$ cat src/rtl/diff_sweep_engine_pkg.sv
// Shared constants and FSM state type for the YIN difference sweep engine.
// Default widths live here so later pipeline stages agree on them.
package diff_sweep_engine_pkg;

  localparam int DATA_WIDTH_BITS    = 16;
  localparam int BUFFER_SIZE_BITS   = 10;
  localparam int WINDOW_SIZE_BITS_D = 8;
  localparam int TAU_WIDTH_D        = 9;

  typedef enum logic [2:0] {
    ST_IDLE,
    ST_READ_A,
    ST_READ_B,
    ST_LAST,
    ST_EMIT
  } state_t;

endpackage

$ cat src/rtl/diff_sweep_engine_if.sv
// Control, sample-buffer read port and result stream of the sweep engine.
// master = engine side, slave = surrounding system (buffer, controller, consumer).
interface diff_sweep_engine_if #(
  parameter int DATA_WIDTH       = 16,
  parameter int ADDRESS_WIDTH    = 10,
  parameter int WINDOW_SIZE_BITS = 8,
  parameter int TAU_WIDTH        = 9
);
  localparam int ACC_WIDTH = 2 * DATA_WIDTH + WINDOW_SIZE_BITS;

  logic                            start;
  logic [ADDRESS_WIDTH-1:0]        base_address;
  logic [TAU_WIDTH-1:0]            tau_min;
  logic [TAU_WIDTH-1:0]            tau_max;
  logic [ADDRESS_WIDTH-1:0]        address;
  logic                            mem_oe;
  logic signed [DATA_WIDTH-1:0]    data_in;
  logic                            out_valid;
  logic                            out_ready;
  logic [TAU_WIDTH-1:0]            out_tau;
  logic [ACC_WIDTH-1:0]            out_diff;
  logic                            busy;
  logic                            done;

  modport master (
    input  start, base_address, tau_min, tau_max, data_in, out_ready,
    output address, mem_oe, out_valid, out_tau, out_diff, busy, done
  );

  modport slave (
    output start, base_address, tau_min, tau_max, data_in, out_ready,
    input  address, mem_oe, out_valid, out_tau, out_diff, busy, done
  );

endinterface

$ cat src/rtl/diff_sweep_engine_sq_diff_unit.sv
// Exact squared difference of two signed samples: (a-b)^2 as an unsigned value.
// Squaring the magnitude keeps the product at 2*DATA_WIDTH bits with no sign bits to discard.
module sq_diff_unit #(
  parameter int DATA_WIDTH = 16
) (
  input  logic signed [DATA_WIDTH-1:0] a,
  input  logic signed [DATA_WIDTH-1:0] b,
  output logic [2*DATA_WIDTH-1:0]      sq
);

  logic signed [DATA_WIDTH:0] diff;
  logic [DATA_WIDTH-1:0]      mag;

  assign diff = (DATA_WIDTH+1)'(a) - (DATA_WIDTH+1)'(b);
  // |diff| <= 2^DATA_WIDTH - 1, so the magnitude always fits DATA_WIDTH bits
  assign mag  = diff[DATA_WIDTH] ? DATA_WIDTH'(-diff) : DATA_WIDTH'(diff);
  assign sq   = (2*DATA_WIDTH)'(mag) * (2*DATA_WIDTH)'(mag);

endmodule

$ cat src/rtl/diff_sweep_engine.sv
// Sweeps tau over [tau_min, tau_max] computing the YIN difference d(tau) over a
// 2^WINDOW_SIZE_BITS window, reading two samples per step from a circular buffer.
module diff_sweep_engine
  import diff_sweep_engine_pkg::*;
#(
  parameter int DATA_WIDTH       = DATA_WIDTH_BITS,
  parameter int ADDRESS_WIDTH    = BUFFER_SIZE_BITS,
  parameter int WINDOW_SIZE_BITS = WINDOW_SIZE_BITS_D,
  parameter int TAU_WIDTH        = TAU_WIDTH_D
) (
  input  logic                clk,
  input  logic                reset,
  diff_sweep_engine_if.master bus
);

  localparam int ACC_WIDTH = 2 * DATA_WIDTH + WINDOW_SIZE_BITS;
  localparam int SUM_WIDTH = ADDRESS_WIDTH + TAU_WIDTH + WINDOW_SIZE_BITS;
  localparam logic [WINDOW_SIZE_BITS-1:0] J_LAST = '1;

  state_t                       state_reg, state_next;
  logic [ADDRESS_WIDTH-1:0]     base_reg;
  logic [TAU_WIDTH-1:0]         tau_min_reg, tau_max_reg, tau_reg;
  logic [WINDOW_SIZE_BITS-1:0]  j_reg;
  logic [ACC_WIDTH-1:0]         acc_reg;
  logic signed [DATA_WIDTH-1:0] sample_a_reg;
  logic [ADDRESS_WIDTH-1:0]     address_reg;
  logic                         done_reg;

  logic [2*DATA_WIDTH-1:0]      sq;
  logic                         last_tau;
  logic                         handshake;
  logic [SUM_WIDTH-1:0]         addr_a_next, addr_b;

  sq_diff_unit #(.DATA_WIDTH(DATA_WIDTH)) u_sq (
    .a  (sample_a_reg),
    .b  (bus.data_in),
    .sq (sq)
  );

  // A reversed range degenerates to a single lag at tau_min
  assign last_tau  = (tau_reg == tau_max_reg) || (tau_max_reg < tau_min_reg);
  assign handshake = (state_reg == ST_EMIT) && bus.out_ready;

  // Wide sums, then truncation, give modulo-2^ADDRESS_WIDTH wrap with tau zero-extended
  assign addr_b      = SUM_WIDTH'(base_reg) + SUM_WIDTH'(j_reg) + SUM_WIDTH'(tau_reg);
  assign addr_a_next = SUM_WIDTH'(base_reg) + SUM_WIDTH'(j_reg) + SUM_WIDTH'(1);

  always_ff @(posedge clk or negedge reset) begin
    if (!reset) state_reg <= ST_IDLE;
    else        state_reg <= state_next;
  end

  always_comb begin
    state_next = state_reg;
    case (state_reg)
      ST_IDLE:   if (bus.start) state_next = ST_READ_A;
      ST_READ_A: state_next = ST_READ_B;
      ST_READ_B: state_next = (j_reg == J_LAST) ? ST_LAST : ST_READ_A;
      ST_LAST:   state_next = ST_EMIT;
      ST_EMIT:   if (bus.out_ready) state_next = last_tau ? ST_IDLE : ST_READ_A;
      default:   state_next = ST_IDLE;
    endcase
  end

  // The address register is loaded on entry to the state that presents it, so the
  // synchronous buffer returns sample_a in READ_B and sample_b in the following cycle.
  always_ff @(posedge clk or negedge reset) begin
    if (!reset) begin
      base_reg     <= '0;
      tau_min_reg  <= '0;
      tau_max_reg  <= '0;
      tau_reg      <= '0;
      j_reg        <= '0;
      acc_reg      <= '0;
      sample_a_reg <= '0;
      address_reg  <= '0;
      done_reg     <= 1'b0;
    end else begin
      done_reg <= handshake && last_tau;
      case (state_reg)
        ST_IDLE: begin
          if (bus.start) begin
            base_reg    <= bus.base_address;
            tau_min_reg <= bus.tau_min;
            tau_max_reg <= bus.tau_max;
            tau_reg     <= bus.tau_min;
            j_reg       <= '0;
            acc_reg     <= '0;
            address_reg <= bus.base_address;
          end
        end
        ST_READ_A: begin
          address_reg <= addr_b[ADDRESS_WIDTH-1:0];
          if (j_reg != '0) acc_reg <= acc_reg + ACC_WIDTH'(sq);
        end
        ST_READ_B: begin
          sample_a_reg <= bus.data_in;
          if (j_reg != J_LAST) begin
            j_reg       <= j_reg + WINDOW_SIZE_BITS'(1);
            address_reg <= addr_a_next[ADDRESS_WIDTH-1:0];
          end
        end
        ST_LAST: acc_reg <= acc_reg + ACC_WIDTH'(sq);
        ST_EMIT: begin
          if (bus.out_ready && !last_tau) begin
            tau_reg     <= tau_reg + TAU_WIDTH'(1);
            j_reg       <= '0;
            acc_reg     <= '0;
            address_reg <= base_reg;
          end
        end
        default: ;
      endcase
    end
  end

  assign bus.address   = address_reg;
  assign bus.mem_oe    = (state_reg == ST_READ_A) || (state_reg == ST_READ_B);
  assign bus.out_valid = (state_reg == ST_EMIT);
  assign bus.out_tau   = tau_reg;
  assign bus.out_diff  = acc_reg;
  assign bus.busy      = (state_reg != ST_IDLE);
  assign bus.done      = done_reg;

endmodule

$ cat src/flat_wrapper.sv
// flat-port wrapper written by rule: the top's interface ports become plain ports
module diff_sweep_engine_flat import diff_sweep_engine_pkg::*;
#(
  parameter int DATA_WIDTH       = DATA_WIDTH_BITS,
  parameter int ADDRESS_WIDTH    = BUFFER_SIZE_BITS,
  parameter int WINDOW_SIZE_BITS = WINDOW_SIZE_BITS_D,
  parameter int TAU_WIDTH        = TAU_WIDTH_D
)
  (clk, reset, bus_start, bus_base_address, bus_tau_min, bus_tau_max, bus_data_in, bus_out_ready, bus_address, bus_mem_oe, bus_out_valid, bus_out_tau, bus_out_diff, bus_busy, bus_done);
  diff_sweep_engine_if #(.DATA_WIDTH(DATA_WIDTH), .ADDRESS_WIDTH(ADDRESS_WIDTH), .WINDOW_SIZE_BITS(WINDOW_SIZE_BITS), .TAU_WIDTH(TAU_WIDTH)) bus_i ();
  input  logic clk;
  input  logic reset;
  input wire logic [$bits(bus_i.start)-1:0] bus_start;
  input wire logic [$bits(bus_i.base_address)-1:0] bus_base_address;
  input wire logic [$bits(bus_i.tau_min)-1:0] bus_tau_min;
  input wire logic [$bits(bus_i.tau_max)-1:0] bus_tau_max;
  input wire logic [$bits(bus_i.data_in)-1:0] bus_data_in;
  input wire logic [$bits(bus_i.out_ready)-1:0] bus_out_ready;
  output wire logic [$bits(bus_i.address)-1:0] bus_address;
  output wire logic [$bits(bus_i.mem_oe)-1:0] bus_mem_oe;
  output wire logic [$bits(bus_i.out_valid)-1:0] bus_out_valid;
  output wire logic [$bits(bus_i.out_tau)-1:0] bus_out_tau;
  output wire logic [$bits(bus_i.out_diff)-1:0] bus_out_diff;
  output wire logic [$bits(bus_i.busy)-1:0] bus_busy;
  output wire logic [$bits(bus_i.done)-1:0] bus_done;
  assign bus_i.start = bus_start;
  assign bus_i.base_address = bus_base_address;
  assign bus_i.tau_min = bus_tau_min;
  assign bus_i.tau_max = bus_tau_max;
  assign bus_i.data_in = bus_data_in;
  assign bus_i.out_ready = bus_out_ready;
  assign bus_address = bus_i.address;
  assign bus_mem_oe = bus_i.mem_oe;
  assign bus_out_valid = bus_i.out_valid;
  assign bus_out_tau = bus_i.out_tau;
  assign bus_out_diff = bus_i.out_diff;
  assign bus_busy = bus_i.busy;
  assign bus_done = bus_i.done;
  diff_sweep_engine #(.DATA_WIDTH(DATA_WIDTH), .ADDRESS_WIDTH(ADDRESS_WIDTH), .WINDOW_SIZE_BITS(WINDOW_SIZE_BITS), .TAU_WIDTH(TAU_WIDTH)) u_core (.clk(clk), .reset(reset), .bus(bus_i));
endmodule
$ cat config.mk
export PLATFORM = ihp-sg13g2
export DESIGN_NAME = diff_sweep_engine_flat
export DESIGN_NICKNAME = d
export VERILOG_FILES = /design/src/rtl/diff_sweep_engine_pkg.sv /design/src/rtl/diff_sweep_engine_if.sv /design/src/rtl/diff_sweep_engine_sq_diff_unit.sv /design/src/rtl/diff_sweep_engine.sv /design/src/flat_wrapper.sv
export SDC_FILE = /design/constraint.sdc
export NUM_CORES = 1
export LEC_CHECK = 0
export BUFFER_PORTS_ARGS = -buffer_cell sg13g2_buf_2
export CORE_MARGIN = 20
export CORE_UTILIZATION = 44
export CTS_CLUSTER_SIZE = 8
export DETAILED_ROUTE_END_ITERATION = 6
export PLACE_DENSITY = 0.6
export SYNTH_ARGS = -nofsm -noshare
export SYNTH_HDL_FRONTEND = slang
export SYNTH_SLANG_ARGS = --single-unit
$ cat constraint.sdc
create_clock -name clk -period 6.49 [get_ports clk]
set_input_delay 1.298 -clock clk [delete_from_list [all_inputs] [get_ports clk]]
set_output_delay 1.298 -clock clk [all_outputs]
set_load 0.05 [all_outputs]
==> results.yml, run 1 <==
critical_path:
  path_delay_family: "compound AO/OA/AOI/OAI gates"
  end_kind: "flip-flop"
  crit_slowest_cell: "a221oi_1"
  r2r_setup_slack_ns: 0.29
  timing.critical_path.buf_inv: 18
  worstSetupPathType: "in2reg"
  cp-start-kind: "input pin"
  path_common_cell: "buf_1"
  required_ns: 6.65
  slowest_delay_ns: 0.25
  critPathMaxFanout: 5
  cp.arrival_ns: 7.08
clock_tree:
  clock_sinks: 115
  cts_hold_buffers: 0
  cts_root_buf: "buf_16"
  path_clk_slew_ns: 0.02
  cts_inserted_buffers: 49
  cts_tree: "done"
  cts.path.max_buffers: 3
  worstSkewPairLatency_ns: 0.32
  h-tree-depth: 5
logic_synthesis:
  synth_area_per_cell_um2: 11.2
  synth_warnings: 1
  synth_top_area_share_pct: 13.9
  synth_top_cell_by_area: "dfrbpq_1"
  yosysSeqAreaShare_pct: 13.9
  synth_commonest_cells: "o21ai_1, buf_1, nand2_1, xnor2_1, nor2_1"
  ys.flop_type: "dfrbpq_1"
  yosysUniqueCellTypes: 37
  syn-cell-area_mm2: 0.0405
  synth.area.top_cells: "dfrbpq_1, xnor2_1, o21ai_1, buf_1, nand2_1"
  synthCells: 3602
  yosysMostFrequentCell: "o21ai_1"
  syn_nets: 3650
  synth_seq_cells: 115
drt:
  first_pass_iters: 5
  wl_um: 118000
  drt_iter0_markers: 2136
  drt-vias-per-instance: 6.24
  route.antenna.remaining_nets: 0
  drc: 0
  wl_per_cell_um: 24.4
  num_vias: 30200
grt:
  grt_usage_pct: 12.8
  grt_pass1_wl_um: 184000
  grt_pass1_vias: 28000
  grt_max_degree: 17
  grt_overflow: 0
  grt_antenna_before_repair: 0
place:
  gp_congestion: 0.555
  io_buffers: 110
  post-place-ws_ns: -0.787
  dpl.hpwl_um: 96000
timing:
  period_share_pct: 107
  slew_headroom_pct: 74.6
  setup_viol: 16
  worst-slew-pin-transition_ns: 0.638
  tns_ns: -4.87
  fin_skew_ns: 0.0335
  fmax_ghz: 0.145
  finalHoldViolations: 0
  slew_viol_final: 0
  worst_slack_ns: -0.425
  rsz0062_at_grt: "true"
  fin_crit_ns: 6.92
  drv_fanout: 1
floorplan:
  start_util_pct: 44.8
  nWellTaps: 0
  rows: 79
  num_io_pins: 111
  die_height_um: 343
  die_x_um: 343
  coreArea_mm2: 0.0904
  die_area_mm2: 0.118
final_layout:
  drive_gt1_share_pct: 10.4
  largest_register_ffs: 40
  n_fill_cell: 5283
  synthToLayoutAreaGrowth_pct: 29.8
  diodes: 0
  final_nets: 4880
outcome:
  violations: "max-fanout violations, negative setup slack"
  status: "complete, but fails checks"
worst_hold_path:
  hp-class: "reg2reg"
job:
  cap_violations: 0
[what timing repair did]
action	in CTS	in global routing
setup endpoints to repair	14	18
gates resized for setup	79	48
setup buffers	136	69
pin swaps	93	87
[stage by stage]
| stage | hold WS (ns) | util [%] | std cells | instance area (um2) |
|---|---|---|---|---|
| finish | 0.279 | 58.2 | 4843 | 52600 |
| global route | 0.301 | 58.2 | 4843 | 52600 |
| CTS | 0.283 | 57.4 | 4789 | 51900 |
| detailed placement | 0.277 | 53.3 | 4592 | 48200 |
| global placement | 0.274 | 53.3 | 4590 | 48200 |
| floorplan | 0.260 | - | 3602 | 40500 |
[cell type report]
cell class                 count  area (um2)  area share (%)
multi-input combinational   2899       30700            58.3
sequential                   115        5630            10.7
timing repair buffer        1670       13500            25.7
inverter                      97         530            1.01
clock buffer                  49        2220            4.23
clock inverter                13        70.8           0.135
[layout by cell type, fill, tap and decap left out, types with 15 or more instances in the layout]
master / instances
a21o_1: 77
a21oi_1: 220
a21oi_2: 21
a221oi_1: 107
a22oi_1: 85
and2_1: 93
and3_1: 28
and4_1: 21
buf_1: 1309
buf_16: 50
buf_2: 298
buf_4: 24
buf_8: 38
dfrbpq_1: 115
inv_1: 109
mux2_1: 87
nand2_1: 338
nand2b_1: 85
nand3_1: 177
nand4_1: 56
nor2_1: 287
nor2b_1: 59
nor3_1: 112
nor3_2: 15
nor4_1: 43
nor4_2: 21
o21ai_1: 380
or2_1: 50
or3_1: 31
xnor2_1: 331
xor2_1: 114
[path summary, 6_finish.rpt]
check | depth (start not counted) | end | start
min reg2reg | 2 | u_core.bus.address[0] | u_core.bus.address[0]
min | 2 | u_core.bus.address[0] | u_core.bus.address[0]
min in group asynchronous | 1 | u_core.base_reg[4] | reset
max reg2reg | 49 | u_core.bus.out_diff[28] | u_core.sample_a_reg[1]
max in group asynchronous | 7 | u_core.bus.out_diff[22] | reset
max | 50 | u_core.bus.out_diff[28] | bus_data_in[0]
[layer usage]
metal	wire, um	GRT usage, %
Metal5	112	0
Metal4	9810	1.14
Metal3	48800	19.0
Metal2	59500	32.6
[cells by family (layout without fill, tap and decap cells)]
logic type	count (synthesis)	in the layout	share of synthesized area (%)
buffers and inverters	588	1829	11.5
AO/OA/AOI/OAI	892	892	22.6
AND/OR/NAND/NOR	1470	1470	32.0
flip-flops	115	115	13.9
multiplexers	92	92	4.12
XOR/XNOR	445	445	15.9
[worst min-delay path, cell delays in order (launching register included)]
cell and delay (ns):
dfrbpq_1 0.17, nand2_1 0.04, o21ai_1 0.04
Power of run 1 is left out: the tool's default activity adds up to more than one toggle a clock period on the data nets, which glitch-free logic cannot reach.
==> run 2: changes to the inputs <==
--- a/config.mk
+++ b/config.mk
@@ -10,7 +10,7 @@
 export CORE_UTILIZATION = 44
 export CTS_CLUSTER_SIZE = 8
 export DETAILED_ROUTE_END_ITERATION = 6
-export PLACE_DENSITY = 0.6
+export PLACE_DENSITY = 0.57
 export SYNTH_ARGS = -nofsm -noshare
 export SYNTH_HDL_FRONTEND = slang
 export SYNTH_SLANG_ARGS = --single-unit
==> constraint.sdc (replaced) <==
create_clock -name clk -period 7.33 [get_ports clk]
set_input_delay 1.466 -clock clk [delete_from_list [all_inputs] [get_ports clk]]
set_output_delay 1.466 -clock clk [all_outputs]
set_load 0.05 [all_outputs]
==> results.yml, run 2 (synthesized netlist as in run 1, its figures left out) <==
drt:
  first_pass_iters: 5
  routed-wl-metal3_um: 46700
  dr_wl_metal4_um: 6420
  route.antenna.remaining_nets: 0
  drt-vias-per-instance: 6.89
  drc: 0
  wl_um: 105000
  drt_iter0_markers: 1594
  wl_metal2_um: 52100
  wl_per_cell_um: 28.3
  num_vias: 25600
worst_hold_path:
  worstHoldStart: "u_core.bus.address[0]"
  holdPathStages: 2
  hp-class: "reg2reg"
  hold_path_end: "u_core.bus.address[0]"
clock_tree:
  cts_hold_buffers: 0
  cts_root_buf: "buf_16"
  path_clk_slew_ns: 0.02
  cts_tree: "done"
  cts_inserted_buffers: 49
  h-tree-depth: 5
  cts.path.max_buffers: 3
  clock_sinks: 115
  worstSkewPairLatency_ns: 0.34
floorplan:
  coreArea_mm2: 0.0904
  nWellTaps: 0
  rows: 79
  die_height_um: 343
  die_area_mm2: 0.118
  die_x_um: 343
  num_io_pins: 111
  start_util_pct: 44.8
final_layout:
  final_cell_mix: "buf_1, o21ai_1, nand2_1, xnor2_1, nor2_1"
  fin_util_pct: 47.7
  final_common_cell: "buf_1"
  final_nets: 3758
  stdcell_count: 3721
  synthToLayoutAreaGrowth_pct: 6.55
  regArea_mm2: 0.00563
  largest_register_ffs: 40
  n_fill_cell: 5760
  diodes: 0
  drive_gt1_share_pct: 6.83
  multi_input_area_mm2: 0.0303
grt:
  grt_pass1_vias: 24600
  grt_overflow: 0
  grt_antenna_before_repair: 0
  grt_max_degree: 17
  grt_pass1_wl_um: 163000
  grt_usage_pct: 11.4
critical_path:
  r2r_cells: 37
  cp.arrival_ns: 7.39
  path_common_cell: "a221oi_1"
  crit_slowest_cell: "nor3_1"
  end_kind: "flip-flop"
  r2r_start: "u_core.sample_a_reg[1]"
  cp-start-kind: "input pin"
  rr_endpoint: "u_core.bus.out_diff[35]"
  slowest_delay_ns: 0.34
  r2r_setup_slack_ns: 1.12
  required_ns: 7.54
  critPathMaxFanout: 8
  worstSetupPathType: "in2reg"
place:
  gp_congestion: 0.556
  post-place-ws_ns: -0.318
  io_buffers: 110
  placedCellCount: 3607
  dpl.hpwl_um: 86300
timing:
  period_share_pct: 97.9
  worst-slew-pin-transition_ns: 0.688
  worst_slack_ns: 0.153
  finalHoldViolations: 0
  slew_headroom_pct: 72.6
  fin_skew_ns: 0.0544
  fin_crit_ns: 7.18
  setup_viol: 0
  fmax_ghz: 0.139
  drv_fanout: 1
  slew_viol_final: 0
outcome:
  status: "complete, but fails checks"
  violations: "max-fanout violations"
job:
  cap_violations: 0
==> run 2: cell types whose count changed in the layout (fill, tap and decap cells not counted), moves of 12 or more <==
| cell | change |
|---|---|
| a21oi_1 | +12 |
| buf_1 | -928 |
| buf_8 | -32 |
| buf_2 | -141 |
| nor4_2 | -14 |
| a21oi_2 | -12 |
| buf_4 | -20 |
| nor4_1 | +14 |
==> run 2: worst max-delay path by stage <==
stage | slack, ns | start | cells past startpoint | to
after floorplan | 0.56 | bus_data_in[0] | 45 | u_core.bus.out_diff[39]
after global placement | -0.18 | bus_data_in[0] | 37 | u_core.bus.out_diff[32]
after detailed placement | -0.32 | bus_data_in[0] | 36 | u_core.bus.out_diff[32]
after CTS | 0.05 | bus_data_in[0] | 37 | u_core.bus.out_diff[37]
after global routing | -0.08 | bus_data_in[0] | 39 | u_core.bus.out_diff[32]
final | 0.15 | bus_data_in[0] | 38 | u_core.bus.out_diff[35]
==> run 2: routing by layer <==
metal	track usage (%)	part of all wire, %	vias to the layer above
Metal2	27.5	49	11900
Metal3	18.5	44	1071
Metal1	-	-	12600
Metal5	0.0290	0.14	-
Metal4	0.644	6.1	17
==> run 2: through the flow <==
stage	hold slack, ns	setup TNS, ns	cell area (um2)
CTS	0.283	0	42600
global placement	0.273	-1.57	40300
global route	0.293	-0.269	43200
detailed placement	0.277	-3.34	40300
floorplan	0.260	0	40500
finish	0.284	0	43200
==> run 2: area by class of cell <==
| type | instances | area share, % |
|---|---|---|
| multi-input combinational | 2899 | 70.2 |
| clock buffer | 49 | 5.15 |
| inverter | 97 | 1.23 |
| timing repair buffer | 548 | 10.2 |
| sequential | 115 | 13.0 |
| clock inverter | 13 | 0.164 |
==> run 2: worst max-delay path, delay by kind of cell <==
family / cells / cell delay, ns
and+or+nand+nor: 15 / 2.34
xor gates and xnor gates: 3 / 0.58
buffers and inverters: 7 / 1.03
AOI/OAI and AO/OA: 13 / 1.96
==> run 2: timing repair <==
| item | 4_1_cts | 5_1_grt |
|---|---|---|
| setup buffers | 0 | 52 |
| endpoints found under the hold margin | 0 | 0 |
| endpoints found under the setup margin | 0 | 15 |
| gates resized for setup | 0 | 23 |
Power of run 2 is left out for the same reason.
==> run 3: changes to the inputs <==
--- a/config.mk
+++ b/config.mk
@@ -7,10 +7,10 @@
 export LEC_CHECK = 0
 export BUFFER_PORTS_ARGS = -buffer_cell sg13g2_buf_2
 export CORE_MARGIN = 20
-export CORE_UTILIZATION = 44
+export CORE_UTILIZATION = 40
 export CTS_CLUSTER_SIZE = 8
 export DETAILED_ROUTE_END_ITERATION = 6
-export PLACE_DENSITY = 0.57
+export PLACE_DENSITY = 0.53
 export SYNTH_ARGS = -nofsm -noshare
 export SYNTH_HDL_FRONTEND = slang
 export SYNTH_SLANG_ARGS = --single-unit
==> constraint.sdc (replaced) <==
create_clock -name clk -period 7 [get_ports clk]
set_input_delay 1.4 -clock clk [delete_from_list [all_inputs] [get_ports clk]]
set_output_delay 1.4 -clock clk [all_outputs]
set_load 0.05 [all_outputs]
==> results.yml, run 3 (synthesized netlist as in run 1, its figures left out) <==
timing:
  worst-slew-pin-transition_ns: 0.601
  fin_skew_ns: 0.0524
  period_share_pct: 100
  drv_fanout: 1
  rsz0062_at_grt: "true"
  slew_headroom_pct: 76.0
  setup_viol: 1
  holdWs_ns: 0.285
  slew_viol_final: 0
  worst_slack_ns: -0.0343
  fmax_ghz: 0.142
  fin_crit_ns: 7.03
  finalHoldViolations: 0
place:
  gp_congestion: 0.516
  io_buffers: 110
  dpl.hpwl_um: 93700
  placed_cell_area_mm2: 0.0449
  post-place-ws_ns: -0.504
final_layout:
  final_cell_mix: "buf_1, o21ai_1, nand2_1, xnor2_1, nor2_1"
  final_area_mm2: 0.0488
  diodes: 0
  final_nets: 4417
  synthToLayoutAreaGrowth_pct: 20.4
  drive_gt1_share_pct: 9.77
  largest_register_ffs: 40
  final_common_cell: "buf_1"
  fin_util_pct: 48.9
clock_tree:
  cts_hold_buffers: 0
  clock_sinks: 115
  cts_inserted_buffers: 49
  cts.path.max_buffers: 3
  cts_root_buf: "buf_16"
  h-tree-depth: 5
  cts_tree: "done"
  worstSkewPairLatency_ns: 0.34
  path_clk_slew_ns: 0.02
drt:
  dr_wl_metal4_um: 7080
  wl_um: 114000
  first_pass_iters: 5
  route.antenna.remaining_nets: 0
  drt-vias-per-instance: 6.32
  drc: 0
  drt_iter0_markers: 1830
  num_vias: 27700
  wl_metal2_um: 57300
  routed-wl-metal3_um: 49900
  wl_per_cell_um: 26.1
grt:
  grt_util_metal4_pct: 0.714
  grt_antenna_before_repair: 0
  grt_max_degree: 17
  grt_usage_pct: 11.3
  grt_util_metal3_pct: 18.0
  grt.busiest_layer: "Metal2"
  grt_overflow: 0
  grt_pass1_vias: 26100
  grt_pass1_wl_um: 173000
  use_metal2_pct: 27.3
worst_hold_path:
  hold_path_end: "u_core.bus.address[9]"
  holdPathStages: 2
  hp-class: "reg2reg"
  worstHoldStart: "u_core.bus.address[9]"
critical_path:
  r2r_cells: 60
  end_kind: "flip-flop"
  crit_slowest_cell: "and4_1"
  rr_endpoint: "u_core.bus.out_diff[14]"
  path_common_cell: "buf_1"
  worstSetupPathType: "in2reg"
  r2r_start: "u_core.sample_a_reg[1]"
  required_ns: 7.21
  cp.arrival_ns: 7.24
  cp-start-kind: "input pin"
  r2r_setup_slack_ns: 0.88
  slowest_delay_ns: 0.26
  critPathMaxFanout: 8
floorplan:
  start_util_pct: 40.6
  num_io_pins: 111
  coreArea_mm2: 0.0997
  die_area_mm2: 0.128
  die_x_um: 358
  rows: 83
  nWellTaps: 0
  die_height_um: 358
job:
  cap_violations: 0
outcome:
  violations: "max-fanout violations, negative setup slack"
  status: "complete, but fails checks"
-- run 3: final cells by class --
type / instances / area, um2
flip-flops and latches: 115 / 5630
multi-input cells: 2899 / 30600
fillers: 6305 / 50900
inverters: 97 / 530
repair buffers: 1207 / 9730
clock buffers: 49 / 2220
clock inverters: 13 / 70.8
-- run 3: routing by layer --
metal	share of wire, %	up-vias
Metal1	-	13900
Metal2	50	12700
Metal3	44	1030
Metal4	6.2	12
Metal5	0.043	-
-- run 3: timing repair --
item / CTS / global route
endpoints found under the setup margin: 11 / 13
pin swaps: 12 / 132
setup buffers: 11 / 122
gates resized for setup: 6 / 91
-- run 3: how the worst max path moves through the flow --
stage | from | to | slack (ns) | cells past startpoint
floorplan | bus_data_in[0] | u_core.bus.out_diff[39] | 0.29 | 45
CTS | bus_data_in[0] | u_core.bus.out_diff[38] | 0.03 | 42
finish | bus_data_in[4] | u_core.bus.out_diff[14] | -0.03 | 58
global placement | bus_data_in[0] | u_core.bus.out_diff[39] | -0.40 | 40
global route | bus_data_in[11] | u_core.bus.out_diff[14] | -0.22 | 55
detailed placement | bus_data_in[0] | u_core.bus.out_diff[39] | -0.50 | 40
-- run 3: through the flow --
step,TNS (ns),cells
6_report,-0.0343,4380
5_1_grt,-0.683,4380
4_1_cts,0,4258
3_5_place_dp,-5.65,4185
3_3_place_gp,-3.82,4184
2_1_floorplan,0,3602
-- run 3: critical path: cells and delay by family --
| kind | cells | cell delay (ns) |
|---|---|---|
| buffers and inverters | 34 | 2.80 |
| AOI/OAI and AO/OA | 16 | 1.90 |
| and+or+nand+nor | 6 | 0.88 |
| muxes | 1 | 0.18 |
| xor gates and xnor gates | 1 | 0.10 |
Power of run 3 is left out for the same reason.
